`config.mk`:
```
export PLATFORM = asap7
export DESIGN_NAME = syn_seg_display
export DESIGN_NICKNAME = d
export VERILOG_FILES = /design/src/rtl/syn_seg_display.sv
export SDC_FILE = /design/constraint.sdc
export NUM_CORES = 1
export LEC_CHECK = 0
export ABC_AREA = 1
export BUFFER_PORTS_ARGS = -buffer_cell BUFx2_ASAP7_75t_R
export CAP_MARGIN = 20
export CORE_MARGIN = 2
export CORE_UTILIZATION = 60
export CORNER = TC
export DETAILED_ROUTE_END_ITERATION = 7
export PLACE_DENSITY = 0.94
export SYNTH_ARGS = -nofsm -noshare
export SYNTH_HDL_FRONTEND = slang
export SYNTH_SLANG_ARGS = --single-unit
```
`constraint.sdc`:
```
# times in ps, capacitances in fF
create_clock -name clk -period 600 [get_ports clk]
set_input_delay 90 -clock clk [delete_from_list [all_inputs] [get_ports clk]]
set_output_delay 90 -clock clk [all_outputs]
set_load 10 [all_outputs]
```
`src/rtl/syn_seg_display.sv`:
```
// Eight-digit multiplexed 7-segment driver for CPU debug values. Latches the
// selected source once per frame and blinks the whole display after a halt.
module syn_seg_display #(
    parameter int SCAN_DIV     = 100000,
    parameter int BLINK_FRAMES = 32
) (
    input  logic        clk,
    input  logic        rst,
    input  logic        en,
    input  logic [1:0]  sel,
    input  logic [31:0] data_disp,
    input  logic [31:0] data_pc,
    input  logic [31:0] data_rf,
    input  logic [31:0] data_dm,
    input  logic        halted,
    input  logic        blank_lz,
    output logic [7:0]  seg,
    output logic [7:0]  an,
    output logic        frame_tick
);

    localparam int DIV_W = (SCAN_DIV > 1) ? $clog2(SCAN_DIV) : 1;
    localparam logic [DIV_W-1:0] DIV_LAST = DIV_W'(SCAN_DIV - 1);
    localparam int FRM_W = (BLINK_FRAMES > 1) ? $clog2(BLINK_FRAMES) : 1;
    localparam logic [FRM_W-1:0] FRM_LAST = FRM_W'(BLINK_FRAMES - 1);

    logic [DIV_W-1:0] div_reg, div_next;
    logic [2:0]       digit_reg, digit_next;
    logic [31:0]      shadow_reg, shadow_next;
    logic             halt_latch_reg, halt_latch_next;
    logic             blink_on_reg, blink_on_next;
    logic [FRM_W-1:0] frm_cnt_reg, frm_cnt_next;
    logic [7:0]       an_reg, an_next;
    logic [7:0]       seg_reg, seg_next;
    logic             frame_tick_reg, frame_tick_next;

    logic        slot_adv;
    logic        frame_wrap;
    logic [31:0] src_sel;
    logic [3:0]  nibble;
    logic [6:0]  hex7;
    logic [7:0]  lz_blank;
    logic [7:0]  an_onehot;
    logic        digit_dark;

    function automatic logic [6:0] hex_seg(input logic [3:0] nib);
        logic [6:0] s;
        case (nib)
            4'h0: s = 7'h40;
            4'h1: s = 7'h79;
            4'h2: s = 7'h24;
            4'h3: s = 7'h30;
            4'h4: s = 7'h19;
            4'h5: s = 7'h12;
            4'h6: s = 7'h02;
            4'h7: s = 7'h78;
            4'h8: s = 7'h00;
            4'h9: s = 7'h10;
            4'hA: s = 7'h08;
            4'hB: s = 7'h03;
            4'hC: s = 7'h46;
            4'hD: s = 7'h21;
            4'hE: s = 7'h06;
            default: s = 7'h0E;
        endcase
        return s;
    endfunction

    assign slot_adv   = en && (div_reg == DIV_LAST);
    assign frame_wrap = slot_adv && (digit_reg == 3'd7);

    always_comb begin
        case (sel)
            2'd0:    src_sel = data_disp;
            2'd1:    src_sel = data_pc;
            2'd2:    src_sel = data_rf;
            default: src_sel = data_dm;
        endcase
    end

    // A digit is a leading zero when it and every more significant nibble are zero.
    assign lz_blank[0] = 1'b0;
    generate
        for (genvar gi = 1; gi < 8; gi++) begin : g_lz
            assign lz_blank[gi] = (shadow_reg[31:4*gi] == '0);
        end
        for (genvar gi = 0; gi < 8; gi++) begin : g_an
            assign an_onehot[gi] = (digit_reg != 3'(gi));
        end
    endgenerate

    assign nibble     = shadow_reg[{digit_reg, 2'b00} +: 4];
    assign hex7       = hex_seg(nibble);
    assign digit_dark = !blink_on_reg || (blank_lz && lz_blank[digit_reg]);

    always_comb begin
        div_next        = div_reg;
        digit_next      = digit_reg;
        shadow_next     = shadow_reg;
        halt_latch_next = halt_latch_reg;
        blink_on_next   = blink_on_reg;
        frm_cnt_next    = frm_cnt_reg;
        frame_tick_next = frame_wrap;

        if (en) begin
            div_next = slot_adv ? '0 : div_reg + DIV_W'(1);
        end
        if (slot_adv) begin
            digit_next = digit_reg + 3'd1;
        end
        if (frame_wrap) begin
            shadow_next     = src_sel;
            halt_latch_next = halt_latch_reg | halted;
        end
        // Blinking only starts counting frames once the halt was already latched.
        if (frame_wrap && halt_latch_reg) begin
            if (frm_cnt_reg == FRM_LAST) begin
                frm_cnt_next  = '0;
                blink_on_next = !blink_on_reg;
            end else begin
                frm_cnt_next = frm_cnt_reg + FRM_W'(1);
            end
        end

        an_next  = digit_dark ? 8'hFF : an_onehot;
        seg_next = {!(halt_latch_reg && (digit_reg == 3'd0)), hex7};
    end

    always_ff @(posedge clk) begin
        if (rst) begin
            div_reg        <= '0;
            digit_reg      <= 3'd0;
            shadow_reg     <= 32'd0;
            halt_latch_reg <= 1'b0;
            blink_on_reg   <= 1'b1;
            frm_cnt_reg    <= '0;
            an_reg         <= 8'hFE;
            seg_reg        <= 8'hC0;
            frame_tick_reg <= 1'b0;
        end else begin
            div_reg        <= div_next;
            digit_reg      <= digit_next;
            shadow_reg     <= shadow_next;
            halt_latch_reg <= halt_latch_next;
            blink_on_reg   <= blink_on_next;
            frm_cnt_reg    <= frm_cnt_next;
            frame_tick_reg <= frame_tick_next;
            if (en) begin
                an_reg  <= an_next;
                seg_reg <= seg_next;
            end
        end
    end

    assign an         = an_reg;
    assign seg        = seg_reg;
    assign frame_tick = frame_tick_reg;

endmodule

```
==> impl_summary.md, run 1 <==
Synthesis
NOR2x1 is the most common cell in the netlist. In the synthesized netlist, the number of instances is slightly below 700. The synthesized netlist contains 36 unique library cells. The share of synthesized area in the top cell type comes to 0.271.

In this run, synthesis produced a sequential element count of 76. The commonest cells after synthesis are 100 x NOR2x1, 81 x OA21x2, 76 x DFFHQNx1. The Yosys step of the flow raised 2 warnings.

In this run the cell area of the synthesized design comes to 81.7 µm². In the synthesized netlist the dominant register cell turns out to be DFFHQNx1. The average footprint of a synthesized cell is ~0.12 µm². The sequential area share after synthesis is 0.271. Counting flops with an async set or reset pin after synthesis yields a share of 0.

The cell type with the largest total area after synthesis is DFFHQNx1. The number of nets handed over by synthesis was 814. In the post-synthesis netlist, the biggest area contributors are DFFHQNx1 27%, NOR2x1 11%, AO22x1 10%.

Timing
The hold violation total from the final report is 0. The count of final max-slew check failures was 0. The highest achievable clock rate is approximately 2400 MHz.

The actual transition at the worst max-transition pin is 231 ps. Setup repair after global routing left no endpoint under its margin. The final worst clock skew is around 4.3 ps. In the finished design, the share of the clock period the worst path needs comes to 0.689. The worst slew margin relative to its limit is 0.278. Counting I/O delays and the setup requirement, the final critical path takes 413 ps. Setup violations remaining at the end of the flow were counted as 0. The sum of negative setup slack is 0 ps.

Clocking
The clock tree from TritonCTS is done. The count of cells resized by post-cts repair is 0. The clock-pin transition on the worst setup and hold timing paths is 25 ps. Counting along the longest clock path gives a buffer depth of 2. Clock latency on the worst-skew pair, taken at its later pin, is 64 ps. Buffers inserted to repair hold after CTS numbered 0. The H-tree depth reported by CTS is 3.

The number of setup buffers added after CTS is 0. The tree is rooted in a BUFx4. Counting the buffers created by CTS gives 9. The total clock sinks is between 70 and 80.

Critical path
The worst setup path is captured at a flop. Data on the critical path is required at its endpoint by between 600 and 700 ps. The start-to-end type of the worst setup path is reg2reg.

STA classifies the critical path startpoint as a flop. The signal arrival time at the worst endpoint is approximately 470 ps. Of all nets on the critical path, the largest fanout is 70.

Pwr
The cell-internal power is approximately 0.24 mW. The share of total power in the clock network is 0.377. For this design the static power due to leakage is between 80 and 90 nW.

Of the total power, registers draw 0.483. The ratio of total power to cell area is about 3400 mW/mm². The worst IR drop on VDD is ~1.4 mV. The relative contribution of combinational cells to total power is 0.140. Of the total power, the share spent switching nets is 0.246. For this design the total switching power over the nets is 0.0773 mW.

Floorplan
The die is 15.7 µm wide. The core box area is roughly 130 µm². The count of standard-cell rows is 42. The full die area is 245 µm².

The top-level I/O count is 152. The die height is between 15 and 20 µm. For this configuration, the core starts out at a cell density of 0.620.

Detailed routing
The routed length per placed instance is approximately 2 µm. The total vias in the final route is between 6000 and 7000. The detailed-route wire length is about 1.8 mm. In this run, the number of DRC markers left after iteration 0 of detailed routing was 115.

The number of vias per cell is about 6.9. The number of nets with antenna violations after detailed routing is 0. The first-pass iteration count of the detailed router is 4. The number of remaining DRC errors is 0.

Hold path
The path type of the worst min-delay path is reg2reg.

Layout
The proportion of layout cells with a drive suffix above 1 is 0.369. The number of antenna diodes in the final layout is 0. The number of nets at the end of the flow is just over 900. Relative to the synthesized area, the layout overhead comes to 13.6%. For this run, the share of the core covered by cells in the final layout is 0.704. The flip-flop count of the largest register after layout is 32.

Global route
Entering global routing, the biggest net connects 71 pins. The global-route M2 utilization is 0.173. The first-pass GRT wire length is 2.86 mm. For this run, the total global-route usage over all layers was measured as 0.0883. In the global route stage, M4 resource usage came out at 0.0633. The layer flagged by global routing as most heavily used is M2. The number of global-route vias before repair is 5899.

After global routing the overflow that remains totals 0. For this run, global-route usage on M3 was measured as 0.170.

Place
Port buffering added between 150 and 200 buffers. At the end of routability-driven placement, the weighted congestion stood at approximately 0.59. The sum of net half-perimeters after detailed placement is between 1 and 1.5 mm.

Outcome
The run finished with clean final reports.

Job
The tool flagged a number of max-cap violations equal to 0.
logic make-up (layout without fill, tap and decap cells):
kind of cell / after synthesis / count (layout) / share of synthesized area
AO/OA/AOI/OAI: 244 / 244 / 0.343
XOR/XNOR: 6 / 6 / 0.0120
buffers and inverters: 119 / 244 / 0.102
flip-flops: 76 / 76 / 0.271
AND/OR/NAND/NOR: 234 / 234 / 0.271
metrics by stage:
stage	area, µm²	hold slack (ps)	setup slack, ps	instances	total power [mW]
2_1_floorplan	81.7	52.3	316	679	0.185
4_1_cts	92.7	55.1	197	888	0.315
6_report	92.7	54.3	187	888	0.314
5_1_grt	92.7	56.9	175	888	0.322
3_5_place_dp	90.6	55.4	154	872	0.202
3_3_place_gp	90.6	53.6	157	872	0.202
final timing paths:
| path | endpoint | startpoint | slack [ps] | cells after the start |
|---|---|---|---|---|
| min reg2reg | div_reg[3]$_SDFFE_PP0P_ | div_reg[3]$_SDFFE_PP0P_ | 54 | 1 |
| min | div_reg[3]$_SDFFE_PP0P_ | div_reg[3]$_SDFFE_PP0P_ | 54 | 1 |
| max reg2reg | shadow_reg[18]$_SDFFE_PP0P_ | digit_reg[0]$_SDFFE_PP0P_ | 187 | 7 |
| max | shadow_reg[18]$_SDFFE_PP0P_ | digit_reg[0]$_SDFFE_PP0P_ | 187 | 7 |
power by group through the flow:
stage / clock, mW / combinational (mW) / sequential [mW]
global route: 0.124 / 0.0458 / 0.152
detailed placement: 0 / 0.0439 / 0.158
global placement: 0 / 0.0435 / 0.158
finish: 0.119 / 0.0439 / 0.152
CTS: 0.119 / 0.0440 / 0.152
floorplan: 0 / 0.0272 / 0.158
worst max-delay path, stage by stage, from the launching register on:
cell and delay, ps:
DFFHQNx2 145, NOR2x1 53, AND2x2 39, INVx2 19, NOR2x2 15, BUFx6f 42, OA21x2 38, OA21x2 23
cells in the final DEF (no fill, tap or decap):
cell      count
NAND3x2       1
INVx1        65
AOI21x1      37
INVx4         1
INVx2         7
NOR2x2        8
AND3x1       21
AO22x1       64
OR2x2         2
NAND2x2       2
BUFx3         1
NAND3x1       6
BUFx6f        1
AND2x4        2
BUFx10        2
AOI221x1      1
INVx8         1
BUFx24        1
OAI21x1      40
XOR2x2        5
AOI22x1       2
NOR3x1        3
AO21x1       16
INVx6         2
NAND2x1      57
INVx3         1
BUFx4         9
OA21x2       81
AOI211x1      2
OAI22x1       1
DFFHQNx2      1
BUFx2       152
OR3x1        11
DFFHQNx1     75
NOR2x1      100
XOR2x1        1
AND5x1        1
AND4x1        4
AND2x2       16
BUFx4f        1
metal layers:
| metal | part of all wire | wire (µm) |
|---|---|---|
| M2 | 0.35 | 631 |
| M5 | 0.039 | 70 |
| M4 | 0.16 | 281 |
| M3 | 0.45 | 806 |
| M7 | 0 | 0 |
| M6 | 0 | 0 |
layout make-up:
| type | count | area [µm²] |
|---|---|---|
| clock buffer | 14 | 1.95 |
| clock inverter | 2 | 0.233 |
| fill | 551 | 38.9 |
| inverter | 75 | 3.56 |
| multi-input combinational | 484 | 51.1 |
| sequential | 76 | 22.2 |
| tap | 84 | 2.45 |
| timing repair buffer | 153 | 11.2 |
(Power assumes the default switching activity.)
==> inputs of run 2 (changes only) <==
CORE_UTILIZATION = 56   (was 60)
PLACE_DENSITY = 0.89   (was 0.94)
clock period = 390 ps   (was 600 ps; I/O delays follow)
==> run 2 against run 1 <==
Compared with the run above:
- count of clock-buffer cells in the layout shrank 1
- via count grew 0.39%
- critical path depth grew 4
- critical endpoint is now seg[6]$_SDFFE_PP1P_
==> impl_summary.md, run 2 (synthesis results as in run 1) <==
Layout
Commonest cells after routing, fill and taps aside: 153 x BUFx2, 100 x NOR2x1, 81 x OA21x2 (was 152 x BUFx2, 100 x NOR2x1, 81 x OA21x2). The number of nets at the end of the flow is 940 (was 934). The proportion of layout cells with a drive suffix above 1 is 0.374 (was 0.369).

The synthesis-to-layout area growth came to 14.6% (was 13.6%). The commonest non-fill, non-tap cell in the layout is BUFx2 (unchanged). The flip-flop count of the largest register after layout is 32 (unchanged).

The total inserted antenna cells is 0 (unchanged).

Pwr
The standby leakage power is 87.6 nW (was 86.4 nW). The net switching power is 0.120 mW (was 0.0773 mW). The share of total power in the clock network came to 0.362 (was 0.377). The relative contribution of combinational cells to total power is 0.144 (was 0.140). The power share of the sequential group is 0.494 (was 0.483). The switching share of power is 0.253 (was 0.246). The cell-internal power was 0.353 mW (was 0.237 mW). The worst IR drop on VDD is 2.15 mV (was 1.44 mV). The ratio of total power to cell area is 5050 mW/mm² (was 3390 mW/mm²).

Clocking
The H-tree depth reported by CTS is 3 (unchanged). The number of clock buffers inserted by TritonCTS came to 9 (unchanged). The maximum buffer depth of the clock tree is 2 (unchanged). The clock-pin transition on the worst setup and hold timing paths is 25 ps (about the same). The later-pin clock latency in the skew report is 65 ps (was 64 ps).

The post-cts hold buffer count came to 0 (unchanged). The cell chosen for the clock root is BUFx4 (unchanged). The number of setup buffers added after CTS came to 0 (unchanged). The total clock sinks is 76 (unchanged).

The clock tree from TritonCTS is done (unchanged). The count of cells resized by post-cts repair is 0 (unchanged).

Detailed routing
Routed signal wires occupy layers up through M5. The routed length per placed instance was 1.99 µm (was 2.01 µm). The number of nets with antenna violations after detailed routing is 0 (unchanged). The count of routing violations after the opening detailed-route iteration is 136 (was 115). The routed length on M4 is 266 µm (was 281 µm). The detailed-route wire length was 1.79 mm (about the same). The total vias in the final route is 6137 (was 6113). The number of vias per cell is 6.83 (was 6.88). The total routed wire length on the M2 layer came to 665 µm (was 631 µm). The first-pass iteration count of the detailed router is 4 (unchanged). The M3 wirelength from detailed routing is 775 µm (was 806 µm). The number of remaining DRC errors is 0 (unchanged).

Critical path
The buffering stage count on the worst path with inverters included is 3 (was 2). The required arrival time at the worst endpoint is 454 ps (was 659 ps). The slowest library cell on the worst path is DFFHQNx2 (unchanged). The endpoint type of the worst setup path was a flop (unchanged). The largest fanout of any net on the critical path is 31 (was 70). List of cells traversed by the critical path: BUFx6f > INVx8 > NOR2x1 > OAI21x1 > AOI21x1 > NOR2x2 > NOR2x2 > INVx2 > NOR2x1 > OAI21x1 > NAND2x2 (was NOR2x1 > AND2x2 > INVx2 > NOR2x2 > BUFx6f > OA21x2 > OA21x2). The signal arrival time at the worst endpoint is 399 ps (was 472 ps). The largest stage delay on the critical path is 79 ps (was 145 ps). The kind of launch point of the worst setup path is a flop (unchanged). The start-to-end type of the worst setup path is reg2reg (unchanged).

The kind of cell adding the most delay to the critical path is simple AND/OR/NAND/NOR gates (was flip-flops).

Place
The number of buffer cells added on primary ports is 151 (unchanged). The sum of net half-perimeters after detailed placement came to 1.47 mm (was 1.45 mm). The routability congestion estimate is 0.578 (was 0.586). The post-place setup slack was 49.0 ps (was 154 ps).

Floorplan
The starting density of the core was 0.573 (was 0.620). The count of standard-cell rows is 44 (was 42). The die height is 16.1 µm (was 15.7 µm). The horizontal die dimension is 16.1 µm (was 15.7 µm).

The top-level I/O count is 152 (unchanged). The full die area is 258 µm² (was 245 µm²). The core box area is 142 µm² (was 132 µm²).

Timing
The count of final max-slew check failures is 0 (unchanged). The actual transition at the worst max-transition pin is 161 ps (was 231 ps). The worst-case setup margin in the final layout was 54.4 ps (was 187 ps).

The worst slew margin relative to its limit was 0.498 (was 0.278). The hold violation total from the final report is 0 (unchanged). The number of endpoints failing setup at the final stage came to 0 (unchanged). The clock period minus worst slack is 336 ps (was 413 ps). The final worst clock skew is 4.80 ps (was 4.26 ps). The final critical-path share of the clock period is 0.860 (was 0.689). Unrepaired setup endpoints after global routing: false (unchanged). The sum of negative setup slack is 0 ps (unchanged). The highest achievable clock rate is 2980 MHz (was 2420 MHz).

Global route
The aggregate global routing overflow is 0 (unchanged). The maximum number of pins on one net before global-route repair came to 41 (was 71). The total global routing track utilization is 0.0833 (was 0.0883).

The number of global-route vias before repair came to 5930 (was 5899). The first-pass GRT wire length is 2.89 mm (was 2.86 mm).

Outcome
Outcome: finished clean (unchanged).

Hold path
The path type of the worst min-delay path is in2reg (was reg2reg).

Job
The number of max-cap violations came to 0 (unchanged).
==> run 2: changes by cell type in the layout (fill, tap and decap cells not counted), sizes merged <==
cell / previous run / this run
CKINVDC: 0 / 1
BUF: 167 / 172
==> run 2: routing by layer <==
metal	vias to the layer above	track usage
M7	-	0
M6	0	0
M5	0	0.0295
M4	67	0.0582
M3	370	0.152
M2	3162	0.169
M1	2538	-
==> run 2: final cells by class <==
cell class                 count  area [µm²]
clock buffer                  13        1.71
inverter                      75        3.56
fill                         682        48.8
tap                           88        2.57
clock inverter                 3       0.496
timing repair buffer         159        11.9
sequential                    76        22.2
multi-input combinational    484        51.1
==> run 2: per-stage QoR <==
step	total power [mW]	instances	hold WS [ps]	area, µm²	util
CTS	0.474	898	27.3	93.6	0.657
detailed placement	0.311	882	54.1	91.4	0.642
global route	0.485	898	25.5	93.6	0.657
floorplan	0.285	679	52.3	81.7	-
finish	0.473	898	29.1	93.6	0.657
global placement	0.311	882	53.4	91.4	0.642
==> run 2: worst min-delay path: cells and delay by family <==
| family | cells | cell delay (ps) |
|---|---|---|
| compound gates | 1 | 18 |
| buf+inv | 1 | 15 |
| simple gates | 1 | 18 |
==> run 2: power groups by stage <==
stage	Combinational, mW	Clock [mW]	Sequential, mW
2_1_floorplan	0.0418	0	0.243
3_3_place_gp	0.0675	0	0.243
3_5_place_dp	0.0679	0	0.243
4_1_cts	0.0680	0.173	0.234
5_1_grt	0.0712	0.180	0.234
6_report	0.0680	0.171	0.233
==> run 2: worst paths after layout <==
check	start	to	slack [ps]	cells past startpoint
worst min register to register	div_reg[3]$_SDFFE_PP0P_	div_reg[3]$_SDFFE_PP0P_	53	1
worst max register to register	digit_reg[0]$_SDFFE_PP0P_	seg[6]$_SDFFE_PP1P_	54	11
worst max-delay path	digit_reg[0]$_SDFFE_PP0P_	seg[6]$_SDFFE_PP1P_	54	11
worst min-delay path	halted	halt_latch_reg$_SDFFE_PP0P_	29	3
==> inputs of run 3 (changes only) <==
clock period = 380 ps   (was 390 ps; I/O delays follow)
==> run 3 against run 2 <==
Compared with the run above:
- die area unchanged
- sequential cell count unchanged
- critical path depth decreased by 3
- count of clock-buffer cells in the layout increased by 1
- core utilization increased by 0.16 points
- critical path type unchanged
- highest routed layer unchanged
==> impl_summary.md, run 3 (synthesis results as in run 1) <==
Detailed routing
The routed length on M4 is 279 µm (was 266 µm). The number of nets with antenna violations after detailed routing is 0 (unchanged). The number of remaining DRC errors is 0 (unchanged). The routed length per placed instance is 2.01 µm (was 1.99 µm).

The detailed-route wire length came to 1.80 mm (was 1.79 mm). The count of routing violations after the opening detailed-route iteration is 149 (was 136). The total routed wire length on the M2 layer is 661 µm (was 665 µm).

The total vias in the final route is 6260 (was 6137). The first-pass iteration count of the detailed router is 4 (unchanged). The M3 wirelength from detailed routing is 777 µm (was 775 µm).

The number of vias per cell was 6.97 (was 6.83).

Layout
The commonest non-fill, non-tap cell in the layout is BUFx2 (unchanged). The register cell area after layout is 22.2 µm² (unchanged). The flip-flop count of the largest register after layout is 32 (unchanged). The area of the multi-input gates was 51.1 µm² (unchanged). The filler cell count was 703 (was 682). The number of nets at the end of the flow is 940 (unchanged). The synthesis-to-layout area growth is 14.9% (was 14.6%). The proportion of layout cells with a drive suffix above 1 is 0.374 (unchanged).

Commonest cells after routing, fill and taps aside: 152 x BUFx2, 100 x NOR2x1, 81 x OA21x2 (was 153 x BUFx2, 100 x NOR2x1, 81 x OA21x2). The total inserted antenna cells is 0 (unchanged).

Place
The post-place setup slack was 43.8 ps (was 49.0 ps). The number of buffer cells added on primary ports is 151 (unchanged). The routability congestion estimate is 0.581 (was 0.578). The sum of net half-perimeters after detailed placement is 1.47 mm (about the same).

Clocking
The count of cells resized by post-cts repair was 0 (unchanged). The number of setup buffers added after CTS came to 0 (unchanged). The later-pin clock latency in the skew report was 65 ps (about the same). The post-cts hold buffer count is 0 (unchanged).

The total clock sinks is 76 (unchanged). The number of clock buffers inserted by TritonCTS was 9 (unchanged). The maximum buffer depth of the clock tree is 2 (unchanged). The H-tree depth reported by CTS is 3 (unchanged).

The clock tree from TritonCTS is done (unchanged). The clock-pin transition on the worst setup and hold timing paths was 27 ps (was 25 ps). The cell chosen for the clock root is BUFx4 (unchanged).

Timing
The worst-case setup margin in the final layout was 53.5 ps (was 54.4 ps). The final worst clock skew came to 5.67 ps (was 4.80 ps). The highest achievable clock rate is 3060 MHz (was 2980 MHz). The worst slew margin relative to its limit was 0.492 (was 0.498). The number of endpoints failing setup at the final stage is 0 (unchanged). Unrepaired setup endpoints after global routing: false (unchanged). The final critical-path share of the clock period came to 0.859 (was 0.860). The actual transition at the worst max-transition pin came to 163 ps (was 161 ps). The hold violation total from the final report is 0 (unchanged). The sum of negative setup slack is 0 ps (unchanged). The count of final max-slew check failures is 0 (unchanged).

The clock period minus worst slack is 326 ps (was 336 ps).

Outcome
Outcome: finished clean (unchanged).

Critical path
The total number of cells along the worst setup path is 8 (was 11). The kind of launch point of the worst setup path is a flop (unchanged). The launch point of the critical path is div_reg[14]$_SDFFE_PP0P_ (was digit_reg[0]$_SDFFE_PP0P_).

The endpoint type of the worst setup path is a flop (unchanged). The startpoint of the worst-slack reg-to-reg timing path is div_reg[14]$_SDFFE_PP0P_ (was digit_reg[0]$_SDFFE_PP0P_). The largest stage delay on the critical path came to 76 ps (was 79 ps). The start-to-end type of the worst setup path is reg2reg (unchanged).

The buffering stage count on the worst path with inverters included is 1 (was 3). The kind of cell adding the most delay to the critical path is simple AND/OR/NAND/NOR gates (unchanged). The count of cells along the worst register-to-register path is 8 (was 11).

The signal arrival time at the worst endpoint is 386 ps (was 399 ps). The slowest library cell on the worst path is DFFHQNx1 (was DFFHQNx2). The largest fanout of any net on the critical path was 41 (was 31).

The most common cell type on the critical path is OA21x2. The required arrival time at the worst endpoint is 439 ps (was 454 ps). The critical path endpoint was shadow_reg[20]$_SDFFE_PP0P_ (was seg[6]$_SDFFE_PP1P_).

The capture point of the worst reg-to-reg path is shadow_reg[20]$_SDFFE_PP0P_ (was seg[6]$_SDFFE_PP1P_). The worst-case register-to-register setup slack is 54 ps (about the same). List of cells traversed by the critical path: AND2x2 > NAND2x1 > NOR2x1 > NAND3x2 > NOR2x2 > BUFx10 > OA21x2 > OA21x2 (was BUFx6f > INVx8 > NOR2x1 > OAI21x1 > AOI21x1 > NOR2x2 > NOR2x2 > INVx2 > NOR2x1 > OAI21x1 > NAND2x2).

Global route
The first-pass GRT wire length is 2.91 mm (was 2.89 mm). The aggregate global routing overflow is 0 (unchanged). The total global routing track utilization is 0.0840 (was 0.0833). The maximum number of pins on one net before global-route repair is 44 (was 41). The number of global-route vias before repair is 5958 (was 5930).

Pwr
The worst IR drop on VDD is 2.26 mV (was 2.15 mV). The standby leakage power is 88.1 nW (was 87.6 nW). The ratio of total power to cell area is 5290 mW/mm² (was 5050 mW/mm²).

Job
The number of max-cap violations was 0 (unchanged).

Floorplan
The horizontal die dimension is 16.1 µm (unchanged). The die height is 16.1 µm (unchanged). The top-level I/O count is 152 (unchanged). The starting density of the core came to 0.573 (unchanged). The full die area is 258 µm² (unchanged).

The count of standard-cell rows came to 44 (unchanged). The core box area is 142 µm² (unchanged).

Hold path
The path type of the worst min-delay path is in2reg (unchanged).
run 3: worst min-delay path by stage:
stage	start	end	depth (start not counted)	slack, ps
global route	halted	halt_latch_reg$_SDFFE_PP0P_	3	26
detailed placement	div_reg[3]$_SDFFE_PP0P_	div_reg[3]$_SDFFE_PP0P_	1	55
global placement	div_reg[3]$_SDFFE_PP0P_	div_reg[3]$_SDFFE_PP0P_	1	53
floorplan	div_reg[3]$_SDFFE_PP0P_	div_reg[3]$_SDFFE_PP0P_	1	52
finish	rst	digit_reg[2]$_SDFFE_PP0P_	2	28
CTS	rst	digit_reg[2]$_SDFFE_PP0P_	2	27
run 3: area by class of cell:
cell class / count / share of cell area
Timing Repair Buffer: 159 / 0.128
Tap cell: 88 / 0.0274
Multi-Input combinational cell: 484 / 0.545
Inverter: 75 / 0.0379
Clock inverter: 2 / 0.00451
Sequential cell: 76 / 0.236
Clock buffer: 14 / 0.0208
run 3: routing by layer:
layer  GRT usage  part of all wire
M3         0.154              0.43
M7             0                 0
M2         0.174              0.37
M4        0.0533              0.15
M5        0.0310             0.047
M6             0                 0
run 3: power breakdown:
part	internal, mW	switching, mW
clock network	0.101	0.0858
registers	0.238	0.00175
logic	0.0348	0.0349
run 3: per-stage QoR:
step	cells	cell area [µm²]	hold slack [ps]	util	power, mW
after floorplan	679	81.7	52.3	-	0.292
after global placement	882	91.4	53.4	0.642	0.319
after detailed placement	882	91.4	55.1	0.642	0.320
after CTS	898	93.8	26.7	0.659	0.499
after global routing	898	93.8	25.6	0.659	0.509
final	898	93.8	27.9	0.659	0.497
